==> src/rtl/apb4_master_mux_if.sv <==
// Bundle of request/response and APB4 bus signals between a requester, the
// multi-slave APB4 master and its slaves.
interface apb4_master_mux_if #(
    parameter int ADDR_WIDTH = 32,
    parameter int DATA_WIDTH = 32,
    parameter int NUM_SLAVES = 4
);
    logic                             req_valid;
    logic                             req_ready;
    logic                             req_write;
    logic [ADDR_WIDTH-1:0]            req_addr;
    logic [DATA_WIDTH-1:0]            req_wdata;
    logic [DATA_WIDTH/8-1:0]          req_strb;
    logic [2:0]                       req_prot;
    logic                             rsp_valid;
    logic [DATA_WIDTH-1:0]            rsp_rdata;
    logic                             rsp_err;
    logic                             rsp_timeout;
    logic [ADDR_WIDTH-1:0]            Paddr;
    logic [DATA_WIDTH-1:0]            Pwdata;
    logic                             Pwrite;
    logic [DATA_WIDTH/8-1:0]          Pstrb;
    logic [2:0]                       Pprot;
    logic [NUM_SLAVES-1:0]            Psel;
    logic                             Penable;
    logic [NUM_SLAVES*DATA_WIDTH-1:0] Prdata_in;
    logic [NUM_SLAVES-1:0]            Pready;
    logic [NUM_SLAVES-1:0]            Pslverr;

    modport master (
        input  req_valid, req_write, req_addr, req_wdata, req_strb, req_prot,
        input  Prdata_in, Pready, Pslverr,
        output req_ready, rsp_valid, rsp_rdata, rsp_err, rsp_timeout,
        output Paddr, Pwdata, Pwrite, Pstrb, Pprot, Psel, Penable
    );

    modport slave (
        output req_valid, req_write, req_addr, req_wdata, req_strb, req_prot,
        output Prdata_in, Pready, Pslverr,
        input  req_ready, rsp_valid, rsp_rdata, rsp_err, rsp_timeout,
        input  Paddr, Pwdata, Pwrite, Pstrb, Pprot, Psel, Penable
    );
endinterface

==> src/rtl/apb4_master_mux.sv <==
// APB4 master fanning out to NUM_SLAVES slaves: valid/ready requests, one-hot
// address decode, PREADY timeout, decode error and a registered response pulse.
module apb4_master_mux #(
    parameter int ADDR_WIDTH   = 32,
    parameter int DATA_WIDTH   = 32,
    parameter int NUM_SLAVES   = 4,
    parameter int SLV_ADDR_LSB = 28,
    parameter int TIMEOUT      = 16
) (
    input logic               Pclk,
    input logic               Preset,
    apb4_master_mux_if.master bus
);
    localparam int STRB_W = DATA_WIDTH / 8;
    localparam int SEL_W  = (NUM_SLAVES > 1) ? $clog2(NUM_SLAVES) : 1;
    localparam int CNT_W  = (TIMEOUT > 1) ? $clog2(TIMEOUT) : 1;
    localparam int TO_LAST = (TIMEOUT > 0) ? TIMEOUT - 1 : 0;

    localparam logic [1:0] ST_IDLE   = 2'd0;
    localparam logic [1:0] ST_SETUP  = 2'd1;
    localparam logic [1:0] ST_ACCESS = 2'd2;
    localparam logic [1:0] ST_DECERR = 2'd3;

    logic [1:0]            state_q, state_d;
    logic [CNT_W-1:0]      cnt_q, cnt_d;
    logic                  dec_pend_q, dec_pend_d;
    logic [ADDR_WIDTH-1:0] paddr_q, paddr_d;
    logic [DATA_WIDTH-1:0] pwdata_q, pwdata_d;
    logic                  pwrite_q, pwrite_d;
    logic [STRB_W-1:0]     pstrb_q, pstrb_d;
    logic [2:0]            pprot_q, pprot_d;
    logic [NUM_SLAVES-1:0] psel_q, psel_d;
    logic                  penable_q, penable_d;
    logic                  rsp_valid_q, rsp_valid_d;
    logic [DATA_WIDTH-1:0] rsp_rdata_q, rsp_rdata_d;
    logic                  rsp_err_q, rsp_err_d;
    logic                  rsp_timeout_q, rsp_timeout_d;

    logic [SEL_W-1:0]      req_idx;
    logic                  dec_ok;
    logic [NUM_SLAVES-1:0] psel_dec;
    logic                  pready_sel;
    logic                  pslverr_sel;
    logic [DATA_WIDTH-1:0] prdata_sel;
    logic                  timeout_hit;
    logic                  req_ready;
    logic                  accept;

    assign req_idx = bus.req_addr[SLV_ADDR_LSB +: SEL_W];
    assign dec_ok  = int'(req_idx) < NUM_SLAVES;

    // Psel is one-hot while a transfer is live, so it doubles as the response mux select.
    always_comb begin
        psel_dec   = '0;
        prdata_sel = '0;
        for (int k = 0; k < NUM_SLAVES; k++) begin
            psel_dec[k] = (int'(req_idx) == k);
            if (psel_q[k]) begin
                prdata_sel = prdata_sel | bus.Prdata_in[k*DATA_WIDTH +: DATA_WIDTH];
            end
        end
    end

    assign pready_sel  = |(bus.Pready & psel_q);
    assign pslverr_sel = |(bus.Pslverr & psel_q);
    assign timeout_hit = (TIMEOUT != 0) && (cnt_q == CNT_W'(TO_LAST)) && !pready_sel;
    assign req_ready   = (state_q == ST_IDLE) || ((state_q == ST_ACCESS) && pready_sel);
    assign accept      = bus.req_valid && req_ready;

    always_comb begin
        state_d       = state_q;
        cnt_d         = cnt_q;
        dec_pend_d    = 1'b0;
        paddr_d       = paddr_q;
        pwdata_d      = pwdata_q;
        pwrite_d      = pwrite_q;
        pstrb_d       = pstrb_q;
        pprot_d       = pprot_q;
        psel_d        = psel_q;
        penable_d     = penable_q;
        rsp_valid_d   = 1'b0;
        rsp_rdata_d   = '0;
        rsp_err_d     = 1'b0;
        rsp_timeout_d = 1'b0;

        case (state_q)
            ST_SETUP: begin
                state_d   = ST_ACCESS;
                penable_d = 1'b1;
                cnt_d     = '0;
            end
            ST_ACCESS: begin
                if (pready_sel) begin
                    state_d     = ST_IDLE;
                    psel_d      = '0;
                    penable_d   = 1'b0;
                    rsp_valid_d = 1'b1;
                    rsp_err_d   = pslverr_sel;
                    rsp_rdata_d = (!pwrite_q && !pslverr_sel) ? prdata_sel : '0;
                end else if (timeout_hit) begin
                    state_d       = ST_IDLE;
                    psel_d        = '0;
                    penable_d     = 1'b0;
                    rsp_valid_d   = 1'b1;
                    rsp_err_d     = 1'b1;
                    rsp_timeout_d = 1'b1;
                end else begin
                    cnt_d = cnt_q + 1'b1;
                end
            end
            ST_DECERR: begin
                state_d = ST_IDLE;
                if (dec_pend_q) begin
                    rsp_valid_d = 1'b1;
                    rsp_err_d   = 1'b1;
                end
            end
            default: ;
        endcase

        // A decode error accepted on a completing cycle defers its pulse one cycle
        // so it does not collide with the completion response.
        if (accept) begin
            cnt_d = '0;
            if (dec_ok) begin
                state_d   = ST_SETUP;
                paddr_d   = bus.req_addr;
                pwdata_d  = bus.req_wdata;
                pwrite_d  = bus.req_write;
                pstrb_d   = bus.req_write ? bus.req_strb : '0;
                pprot_d   = bus.req_prot;
                psel_d    = psel_dec;
                penable_d = 1'b0;
            end else begin
                state_d   = ST_DECERR;
                psel_d    = '0;
                penable_d = 1'b0;
                if (state_q == ST_IDLE) begin
                    rsp_valid_d = 1'b1;
                    rsp_err_d   = 1'b1;
                end else begin
                    dec_pend_d = 1'b1;
                end
            end
        end
    end

    always_ff @(posedge Pclk) begin
        if (Preset) begin
            state_q       <= ST_IDLE;
            cnt_q         <= '0;
            dec_pend_q    <= 1'b0;
            paddr_q       <= '0;
            pwdata_q      <= '0;
            pwrite_q      <= 1'b0;
            pstrb_q       <= '0;
            pprot_q       <= '0;
            psel_q        <= '0;
            penable_q     <= 1'b0;
            rsp_valid_q   <= 1'b0;
            rsp_rdata_q   <= '0;
            rsp_err_q     <= 1'b0;
            rsp_timeout_q <= 1'b0;
        end else begin
            state_q       <= state_d;
            cnt_q         <= cnt_d;
            dec_pend_q    <= dec_pend_d;
            paddr_q       <= paddr_d;
            pwdata_q      <= pwdata_d;
            pwrite_q      <= pwrite_d;
            pstrb_q       <= pstrb_d;
            pprot_q       <= pprot_d;
            psel_q        <= psel_d;
            penable_q     <= penable_d;
            rsp_valid_q   <= rsp_valid_d;
            rsp_rdata_q   <= rsp_rdata_d;
            rsp_err_q     <= rsp_err_d;
            rsp_timeout_q <= rsp_timeout_d;
        end
    end

    assign bus.req_ready   = req_ready;
    assign bus.Paddr       = paddr_q;
    assign bus.Pwdata      = pwdata_q;
    assign bus.Pwrite      = pwrite_q;
    assign bus.Pstrb       = pstrb_q;
    assign bus.Pprot       = pprot_q;
    assign bus.Psel        = psel_q;
    assign bus.Penable     = penable_q;
    assign bus.rsp_valid   = rsp_valid_q;
    assign bus.rsp_rdata   = rsp_rdata_q;
    assign bus.rsp_err     = rsp_err_q;
    assign bus.rsp_timeout = rsp_timeout_q;
endmodule
==> src/flat_wrapper.sv <==
// flat-port wrapper written by rule: the top's interface ports become plain ports
module apb4_master_mux_flat 
#(
    parameter int ADDR_WIDTH   = 32,
    parameter int DATA_WIDTH   = 32,
    parameter int NUM_SLAVES   = 4,
    parameter int SLV_ADDR_LSB = 28,
    parameter int TIMEOUT      = 16
)
  (Pclk, Preset, bus_req_valid, bus_req_write, bus_req_addr, bus_req_wdata, bus_req_strb, bus_req_prot, bus_Prdata_in, bus_Pready, bus_Pslverr, bus_req_ready, bus_rsp_valid, bus_rsp_rdata, bus_rsp_err, bus_rsp_timeout, bus_Paddr, bus_Pwdata, bus_Pwrite, bus_Pstrb, bus_Pprot, bus_Psel, bus_Penable);
  apb4_master_mux_if #(.ADDR_WIDTH(ADDR_WIDTH), .DATA_WIDTH(DATA_WIDTH), .NUM_SLAVES(NUM_SLAVES)) bus_i ();
  input logic Pclk;
  input logic Preset;
  input wire logic [$bits(bus_i.req_valid)-1:0] bus_req_valid;
  input wire logic [$bits(bus_i.req_write)-1:0] bus_req_write;
  input wire logic [$bits(bus_i.req_addr)-1:0] bus_req_addr;
  input wire logic [$bits(bus_i.req_wdata)-1:0] bus_req_wdata;
  input wire logic [$bits(bus_i.req_strb)-1:0] bus_req_strb;
  input wire logic [$bits(bus_i.req_prot)-1:0] bus_req_prot;
  input wire logic [$bits(bus_i.Prdata_in)-1:0] bus_Prdata_in;
  input wire logic [$bits(bus_i.Pready)-1:0] bus_Pready;
  input wire logic [$bits(bus_i.Pslverr)-1:0] bus_Pslverr;
  output wire logic [$bits(bus_i.req_ready)-1:0] bus_req_ready;
  output wire logic [$bits(bus_i.rsp_valid)-1:0] bus_rsp_valid;
  output wire logic [$bits(bus_i.rsp_rdata)-1:0] bus_rsp_rdata;
  output wire logic [$bits(bus_i.rsp_err)-1:0] bus_rsp_err;
  output wire logic [$bits(bus_i.rsp_timeout)-1:0] bus_rsp_timeout;
  output wire logic [$bits(bus_i.Paddr)-1:0] bus_Paddr;
  output wire logic [$bits(bus_i.Pwdata)-1:0] bus_Pwdata;
  output wire logic [$bits(bus_i.Pwrite)-1:0] bus_Pwrite;
  output wire logic [$bits(bus_i.Pstrb)-1:0] bus_Pstrb;
  output wire logic [$bits(bus_i.Pprot)-1:0] bus_Pprot;
  output wire logic [$bits(bus_i.Psel)-1:0] bus_Psel;
  output wire logic [$bits(bus_i.Penable)-1:0] bus_Penable;
  assign bus_i.req_valid = bus_req_valid;
  assign bus_i.req_write = bus_req_write;
  assign bus_i.req_addr = bus_req_addr;
  assign bus_i.req_wdata = bus_req_wdata;
  assign bus_i.req_strb = bus_req_strb;
  assign bus_i.req_prot = bus_req_prot;
  assign bus_i.Prdata_in = bus_Prdata_in;
  assign bus_i.Pready = bus_Pready;
  assign bus_i.Pslverr = bus_Pslverr;
  assign bus_req_ready = bus_i.req_ready;
  assign bus_rsp_valid = bus_i.rsp_valid;
  assign bus_rsp_rdata = bus_i.rsp_rdata;
  assign bus_rsp_err = bus_i.rsp_err;
  assign bus_rsp_timeout = bus_i.rsp_timeout;
  assign bus_Paddr = bus_i.Paddr;
  assign bus_Pwdata = bus_i.Pwdata;
  assign bus_Pwrite = bus_i.Pwrite;
  assign bus_Pstrb = bus_i.Pstrb;
  assign bus_Pprot = bus_i.Pprot;
  assign bus_Psel = bus_i.Psel;
  assign bus_Penable = bus_i.Penable;
  apb4_master_mux #(.ADDR_WIDTH(ADDR_WIDTH), .DATA_WIDTH(DATA_WIDTH), .NUM_SLAVES(NUM_SLAVES), .SLV_ADDR_LSB(SLV_ADDR_LSB), .TIMEOUT(TIMEOUT)) u_core (.Pclk(Pclk), .Preset(Preset), .bus(bus_i));
endmodule
==> config.mk <==
export PLATFORM = ihp-sg13g2
export DESIGN_NAME = apb4_master_mux_flat
export DESIGN_NICKNAME = d
export VERILOG_FILES = /design/src/rtl/apb4_master_mux_if.sv /design/src/rtl/apb4_master_mux.sv /design/src/flat_wrapper.sv
export SDC_FILE = /design/constraint.sdc
export NUM_CORES = 1
export LEC_CHECK = 0
export ABC_AREA = 1
export BUFFER_PORTS_ARGS = -buffer_cell sg13g2_buf_2
export CAP_MARGIN = 25
export CORE_MARGIN = 22
export CORE_UTILIZATION = 47
export CTS_BUF_LIST = sg13g2_buf_4 sg13g2_buf_8 sg13g2_buf_16
export CTS_CLUSTER_SIZE = 5
export DETAILED_ROUTE_END_ITERATION = 10
export GPL_TIMING_DRIVEN = 0
export PLACE_DENSITY = 0.83
export REMOVE_ABC_BUFFERS = 1
export SETUP_SLACK_MARGIN = 0.5
export SLEW_MARGIN = 20
export SYNTH_ARGS = -nofsm -noshare
export SYNTH_HDL_FRONTEND = slang
export SYNTH_SLANG_ARGS = --single-unit
==> constraint.sdc <==
create_clock -name Pclk -period 1.5 [get_ports Pclk]
set_input_delay 0.15 -clock Pclk [delete_from_list [all_inputs] [get_ports Pclk]]
set_output_delay 0.15 -clock Pclk [all_outputs]
set_load 0.02 [all_outputs]
==> results of run 1 <==
## metal layers
metal / vias to the layer above / GRT usage
Metal1: 3290 / -
Metal2: 3965 / 0.4223
Metal3: 923 / 0.2404
Metal4: 28 / 0.02555
Metal5: - / 0
## Yosys cell counts, drive strengths merged
library cell	n
dfrbpq	118
buf	37
nor2b	2
o21ai	71
nand2	162
nand3	14
inv	115
a221oi	32
a21oi	39
tiehi	1
nor3	4
a22oi	1
nor2	15
## through the flow
step | power (mW) | std cells | worst slack, ns
after floorplan | 4.783 | 691 | -0.5059
after global placement | 5.137 | 1014 | -1.248
after detailed placement | 5.183 | 1067 | -0.8054
after CTS | 10.05 | 1274 | 0.1270
after global routing | 10.67 | 1294 | -0.07782
final | 10.49 | 1294 | -0.03305
## power groups by stage
stage / sequential (mW) / clock (mW) / combinational (mW)
4_1_cts: 4.48 / 4.45 / 1.12
3_3_place_gp: 4.53 / 0 / 0.605
2_1_floorplan: 4.59 / 0 / 0.192
3_5_place_dp: 4.51 / 0 / 0.670
6_report: 4.50 / 4.63 / 1.37
5_1_grt: 4.51 / 4.75 / 1.41
## layout make-up
type,instances,area (sq um)
timing repair buffer,544,7513
sequential,118,5786
multi-input combinational,340,3302
clock buffer,49,1504
fill,379,1167
tie,118,856.4
inverter,115,638.7
clock inverter,10,54.43
## what timing repair did
| item | CTS | global route |
|---|---|---|
| endpoints found under the hold margin | 104 | 1 |
| hold buffers | 104 | 1 |
| setup buffers | 44 | 19 |
| endpoints found under the setup margin | 123 | 123 |
| pin swaps | 22 | 11 |
| resized for setup | 225 | 70 |
## final timing paths
path	cells after the start	to	slack [ns]
max	14	u_core.bus.rsp_rdata[16]$_SDFF_PP0_	-0.03
min	3	u_core.bus.rsp_rdata[13]$_SDFF_PP0_	0.02
min reg2reg	2	u_core.bus.Pwdata[7]$_SDFFE_PP0P_	0.30
max reg2reg	14	u_core.bus.rsp_rdata[16]$_SDFF_PP0_	-0.03
## cell usage in the layout (no fill, tap or decap), drive strengths merged
cell type,count
a22oi,1
inv,125
tiehi,118
nand2,162
nor2,15
nand3,14
a221oi,32
nor2b,2
nor3,4
dfrbpq,118
a21oi,39
buf,488
dlygate4sd3,105
o21ai,71
## flip-flops by register name, indices dropped and copies added (netlist names)
register                cells
u_core.bus.Paddr           32
u_core.bus.Penable          1
u_core.bus.Pprot            3
u_core.bus.Psel             4
u_core.bus.Pstrb            4
u_core.bus.Pwdata          32
u_core.bus.Pwrite           1
u_core.bus.rsp_err          1
u_core.bus.rsp_rdata       32
u_core.bus.rsp_timeout      1
u_core.bus.rsp_valid        1
u_core.cnt_q                4
u_core.state_q              2
## logic make-up (layout without fill, tap and decap cells)
| logic type | after synthesis | in the layout | share of synthesized area |
|---|---|---|---|
| flip-flops | 118 | 118 | 0.5835 |
| AND/OR/NAND/NOR | 197 | 197 | 0.1516 |
| buffers and inverters | 152 | 718 | 0.1154 |
| other | 1 | 118 | 0.0007326 |
| AO/OA/AOI/OAI | 143 | 143 | 0.1487 |
## worst reg2reg max path, stage delays in order (launching register included)
cell and delay, ns:
dfrbpq_1 0.20, buf_8 0.09, buf_16 0.07, buf_16 0.07, nand2_2 0.05, nand2_2 0.06, nor2_2 0.06, buf_1 0.08
buf_1 0.08, nor3_2 0.11, nand3_1 0.13, buf_4 0.14, buf_2 0.10, buf_8 0.09, a21oi_2 0.09
==> impl_metrics.env, run 1 <==
export IMPL_critPathBufInv=8
export IMPL_track_usage=0.1659
export IMPL_wl_per_cell_um=40.37
export IMPL_period_needed_ns=1.533
export IMPL_crit_start="u_core.bus.Psel[0]$_SDFFE_PP0P_"
export IMPL_grt_pass1_vias=7302
export IMPL_nWellTaps=0
export IMPL_hold_start="bus_Prdata_in[13]"
export IMPL_path_max_fanout=8
export IMPL_die_w_um=189.2
export IMPL_diodes=0
export IMPL_path_class="reg -> reg"
export IMPL_crit_path_top_delay_cell="dfrbpq_1"
export IMPL_report_final_hold_viol_count=0
export IMPL_hp_class="in -> reg"
export IMPL_grt_remaining_overflow=0
export IMPL_io_buffers=323
export IMPL_die_y_um=189.2
export IMPL_clkTransAtPathRegs_ns=0.03
export IMPL_combPwrFrac=0.130
export IMPL_slew_headroom=0.8751
export IMPL_wl_metal4_um=7280
export IMPL_gp_congestion=0.6554
export IMPL_leakage_nw=359.1
export IMPL_synth_seq_cells=118
export IMPL_yosys_top_cells_area="dfrbpq_1, nand2_1, o21ai_1"
export IMPL_setup_violations=17
export IMPL_layout_nets=1497
export IMPL_clockBufferDepth=3
export IMPL_syn_avg_cell_area_sq_um=16.21
export IMPL_cp_end_kind="register"
export IMPL_first_pass_iters=5
export IMPL_synth_cell_types=21
export IMPL_swShare=0.2057
export IMPL_grt_max_degree=17
export IMPL_route_metal3_wl_um=21020
export IMPL_drv_fanout=1
export IMPL_drt_iter0_markers=1179
export IMPL_worstPathCellList="buf_8, buf_16, buf_16, nand2_2, nand2_2, nor2_2, buf_1, buf_1, nor3_2, nand3_1, buf_4, buf_2, buf_8, a21oi_2"
export IMPL_cts_sinks=118
export IMPL_fin_crit_sh=1.022
export IMPL_p_int_mw=8.334
export IMPL_hold_worst_slack_ns=0.02080
export IMPL_r2r_start="u_core.bus.Psel[0]$_SDFFE_PP0P_"
export IMPL_wl_metal2_um=23720
export IMPL_highest_layer="Metal5"
export IMPL_num_rows=38
export IMPL_violations="fanout limit, setup timing"
export IMPL_syn_cell_area_sq_um=9907
export IMPL_timing_fmax_mhz=652.3
export IMPL_drive_gt1_frac=0.4088
export IMPL_antenna_found_initial=0
export IMPL_syn2layout_area_growth_pct=98.41
export IMPL_routed_via_density=6.342
export IMPL_rsz0062_at_grt="true"
export IMPL_drc=0
export IMPL_yosys_area_top_type="dfrbpq_1"
export IMPL_netlist_instances=611
export IMPL_vias=8206
export IMPL_cts_tree="built"
export IMPL_final_area_sq_um=19660
export IMPL_root_buffer="buf_8"
export IMPL_cts_htree_levels=5
export IMPL_finalMaxSlewViolations=0
export IMPL_cts_buffers=49
export IMPL_ys_seq_area_frac=0.5835
export IMPL_final_core_util=0.9440
export IMPL_grt_pass1_wl_um=64290
export IMPL_die_area_sq_um=35790
export IMPL_cp_arrival_ns=1.77
export IMPL_power_density_nw_per_um2=533.8
export IMPL_p_switching_mw=2.158
export IMPL_ys_warn_count=1
export IMPL_clk_latency_ns=0.37
export IMPL_drv_cap=0
export IMPL_drtAntennaViolNets=0
export IMPL_dp_hpwl_um=24770
export IMPL_synth_top_cell_area_share=0.5835
export IMPL_crit_required_ns=1.73
export IMPL_status="finished, violations left"
export IMPL_ios=324
export IMPL_seq_power_share=0.429
export IMPL_initial_core_util=0.4758
export IMPL_clockPowerShare=0.441
export IMPL_setup_tns_ns=-0.2407
export IMPL_core_sq_um=20820
export IMPL_skew_ns=0.008665
export IMPL_worstMarginPinSlew_ns=0.3131
export IMPL_max_stage_delay_ns=0.20
export IMPL_dpl_instance_area_sq_um=13560
export IMPL_worst_slack_ns=-0.03305
export IMPL_peakVddDrop_uv=7686
export IMPL_start_kind="register"
export IMPL_cp_top_family="buffers and inverters"
export IMPL_wl_um=52240
(Power assumes the default switching activity.)
==> inputs of run 2 (changes only) <==
--- a/config.mk
+++ b/config.mk
@@ -6,14 +6,13 @@
 export NUM_CORES = 1
 export LEC_CHECK = 0
 export ABC_AREA = 1
-export BUFFER_PORTS_ARGS = -buffer_cell sg13g2_buf_2
+export BUFFER_PORTS_ARGS = -buffer_cell sg13g2_buf_4
 export CAP_MARGIN = 25
 export CORE_MARGIN = 22
 export CORE_UTILIZATION = 47
 export CTS_BUF_LIST = sg13g2_buf_4 sg13g2_buf_8 sg13g2_buf_16
 export CTS_CLUSTER_SIZE = 5
 export DETAILED_ROUTE_END_ITERATION = 10
-export GPL_TIMING_DRIVEN = 0
 export PLACE_DENSITY = 0.83
 export REMOVE_ABC_BUFFERS = 1
 export SETUP_SLACK_MARGIN = 0.5
==> run 2 against run 1 <==
Compared with the run above: the flow finishes with violations (fanout limit); maximum frequency rose by 14%; final cell count shrank 2.6%; first-iteration DRC count decreased by 0.68%; sequential share of layout area is 0.51 points lower; routed wire length is 0.12% lower; critical path depth decreased by 4; core utilization is 1.7 points higher; worst hold slack improved by 0.034 ns; power about the same; via count down 3.1%; critical endpoint is now u_core.bus.Pwdata[26]$_SDFFE_PP0P_; non-clock buffer count is 34 lower; flip-flop and latch count unchanged.
==> impl_metrics.env, run 2 (synthesis results as in run 1) <==
export IMPL_period_needed_ns=1.348
export IMPL_wl_um=52180
export IMPL_worstPathCellList="nand2_2, nand2_2, nor2_2, nand2_2, nand3_1, nor2_2, buf_8, buf_2, nand2_1, o21ai_1"
export IMPL_vias=7950
export IMPL_path_max_fanout=8
export IMPL_report_final_hold_viol_count=0
export IMPL_drv_fanout=1
export IMPL_die_w_um=189.2
export IMPL_track_usage=0.1557
export IMPL_start_kind="register"
export IMPL_root_buffer="buf_8"
export IMPL_status="finished, violations left"
export IMPL_grt_pass1_wl_um=60440
export IMPL_num_rows=38
export IMPL_crit_required_ns=1.72
export IMPL_dp_hpwl_um=25040
export IMPL_drt_iter0_markers=1171
export IMPL_grt_pass1_vias=7114
export IMPL_nWellTaps=0
export IMPL_power_density_nw_per_um2=524.7
export IMPL_cp_arrival_ns=1.57
export IMPL_setup_violations=0
export IMPL_setup_tns_ns=0
export IMPL_finalMaxSlewViolations=0
export IMPL_slew_headroom=0.8758
export IMPL_cp_common_cell="nand2_2"
export IMPL_clockBufferDepth=3
export IMPL_cts_sinks=118
export IMPL_diodes=0
export IMPL_core_sq_um=20820
export IMPL_fin_crit_sh=0.8985
export IMPL_die_area_sq_um=35790
export IMPL_die_y_um=189.2
export IMPL_final_area_sq_um=20010
export IMPL_swShare=0.2062
export IMPL_initial_core_util=0.4758
export IMPL_clkTransAtPathRegs_ns=0.03
export IMPL_clockPowerShare=0.444
export IMPL_grt_remaining_overflow=0
export IMPL_hold_start="bus_Prdata_in[46]"
export IMPL_worstMarginPinSlew_ns=0.3114
export IMPL_crit_start="u_core.bus.Psel[1]$_SDFFE_PP0P_"
export IMPL_leakage_nw=357.5
export IMPL_p_switching_mw=2.165
export IMPL_p_int_mw=8.333
export IMPL_skew_ns=0.008901
export IMPL_hp_class="in -> reg"
export IMPL_r2r_start="u_core.bus.Psel[1]$_SDFFE_PP0P_"
export IMPL_antenna_found_initial=0
export IMPL_peakVddDrop_uv=7281
export IMPL_grt_max_degree=17
export IMPL_first_pass_iters=5
export IMPL_dpl_instance_area_sq_um=15380
export IMPL_ios=324
export IMPL_path_class="reg -> reg"
export IMPL_crit_path_top_delay_cell="dfrbpq_2"
export IMPL_rsz0062_at_grt="true"
export IMPL_cts_tree="built"
export IMPL_drv_cap=0
export IMPL_cts_htree_levels=5
export IMPL_drc=0
export IMPL_violations="fanout limit"
export IMPL_io_buffers=323
export IMPL_drive_gt1_frac=0.4103
export IMPL_max_stage_delay_ns=0.21
export IMPL_timing_fmax_mhz=742.0
export IMPL_n_fill_cell=290
export IMPL_mostFrequentLayoutCells="buf_4, inv_1, nand2_1, tiehi, dfrbpq_1"
export IMPL_cts_buffers=49
export IMPL_combPwrFrac=0.127
export IMPL_gp_congestion=0.6679
export IMPL_cp_end_kind="register"
export IMPL_wl_per_cell_um=41.41
export IMPL_layout_commonest_cell="buf_4"
export IMPL_routed_via_density=6.310
export IMPL_seq_power_share=0.430
export IMPL_clk_latency_ns=0.37
export IMPL_drtAntennaViolNets=0
export IMPL_layout_nets=1463
export IMPL_syn2layout_area_growth_pct=102.0
[run 2: changes by cell type in the layout (fill, tap and decap cells not counted), moves of 2 or more]
cell,before,now
nand2_1,122,118
buf_1,44,22
a21oi_1,9,14
buf_2,327,12
nor2_1,8,10
buf_8,55,57
nand2_2,40,44
buf_16,59,26
buf_4,3,338
nor2_2,7,5
a21oi_2,30,25
[run 2: final timing paths]
kind	slack, ns	cells past startpoint	to
min	0.06	3	u_core.bus.rsp_rdata[14]$_SDFF_PP0_
min reg2reg	0.31	2	u_core.bus.Paddr[17]$_SDFFE_PP0P_
max	0.15	10	u_core.bus.Pwdata[26]$_SDFFE_PP0P_
max reg2reg	0.15	10	u_core.bus.Pwdata[26]$_SDFFE_PP0P_
[run 2: power groups by stage]
| stage | registers [mW] | clock network, mW | logic, mW |
|---|---|---|---|
| 5_1_grt | 4.52 | 4.78 | 1.38 |
| 4_1_cts | 4.49 | 4.44 | 1.10 |
| 6_report | 4.51 | 4.66 | 1.33 |
| 3_5_place_dp | 4.52 | 0 | 0.846 |
| 2_1_floorplan | 4.59 | 0 | 0.192 |
| 3_3_place_gp | 4.52 | 0 | 0.835 |
[run 2: what timing repair did]
action,CTS,global route
pin swaps,4,26
hold buffers,104,0
setup buffers,10,15
resized for setup,96,104
endpoints found under the setup margin,120,121
hold endpoints to repair,106,0
[run 2: worst max-delay path, delay by kind of cell, from the launching register on]
| family | cells | cell delay (ns) |
|---|---|---|
| compound gates | 1 | 0.08 |
| buf+inv | 2 | 0.26 |
| simple gates | 7 | 0.65 |
| flops | 1 | 0.21 |
[run 2: cell type report]
cell class	instances	area (sq um)	area share
clock inverter	10	54.43	0.002721
clock buffer	49	1504	0.07518
sequential	118	5788	0.2893
multi-input combinational	340	3279	0.1639
inverter	115	633.2	0.03165
timing repair buffer	510	7893	0.3945
tie	118	856.4	0.04280
[run 2: layer usage]
metal   vias up  GRT usage  wire length (um)
Metal3      797     0.2407             21790
Metal4       10    0.01428              7013
Metal5        -  0.0007798                22
Metal2     3928     0.3852             23350
Metal1     3215          -                 -
[run 2: per-stage QoR]
stage | worst slack [ns] | hold slack [ns] | utilization | power, mW | cells
final | 0.1522 | 0.05505 | 0.9609 | 10.50 | 1260
after floorplan | -0.5059 | 0.2027 | - | 4.783 | 691
after detailed placement | 0.2097 | 0.2825 | 0.7388 | 5.366 | 1072
after global placement | 0.2353 | 0.2758 | 0.7388 | 5.353 | 1072
after global routing | 0.1079 | 0.03735 | 0.9609 | 10.67 | 1260
after CTS | 0.3623 | 0.004623 | 0.9215 | 10.03 | 1245
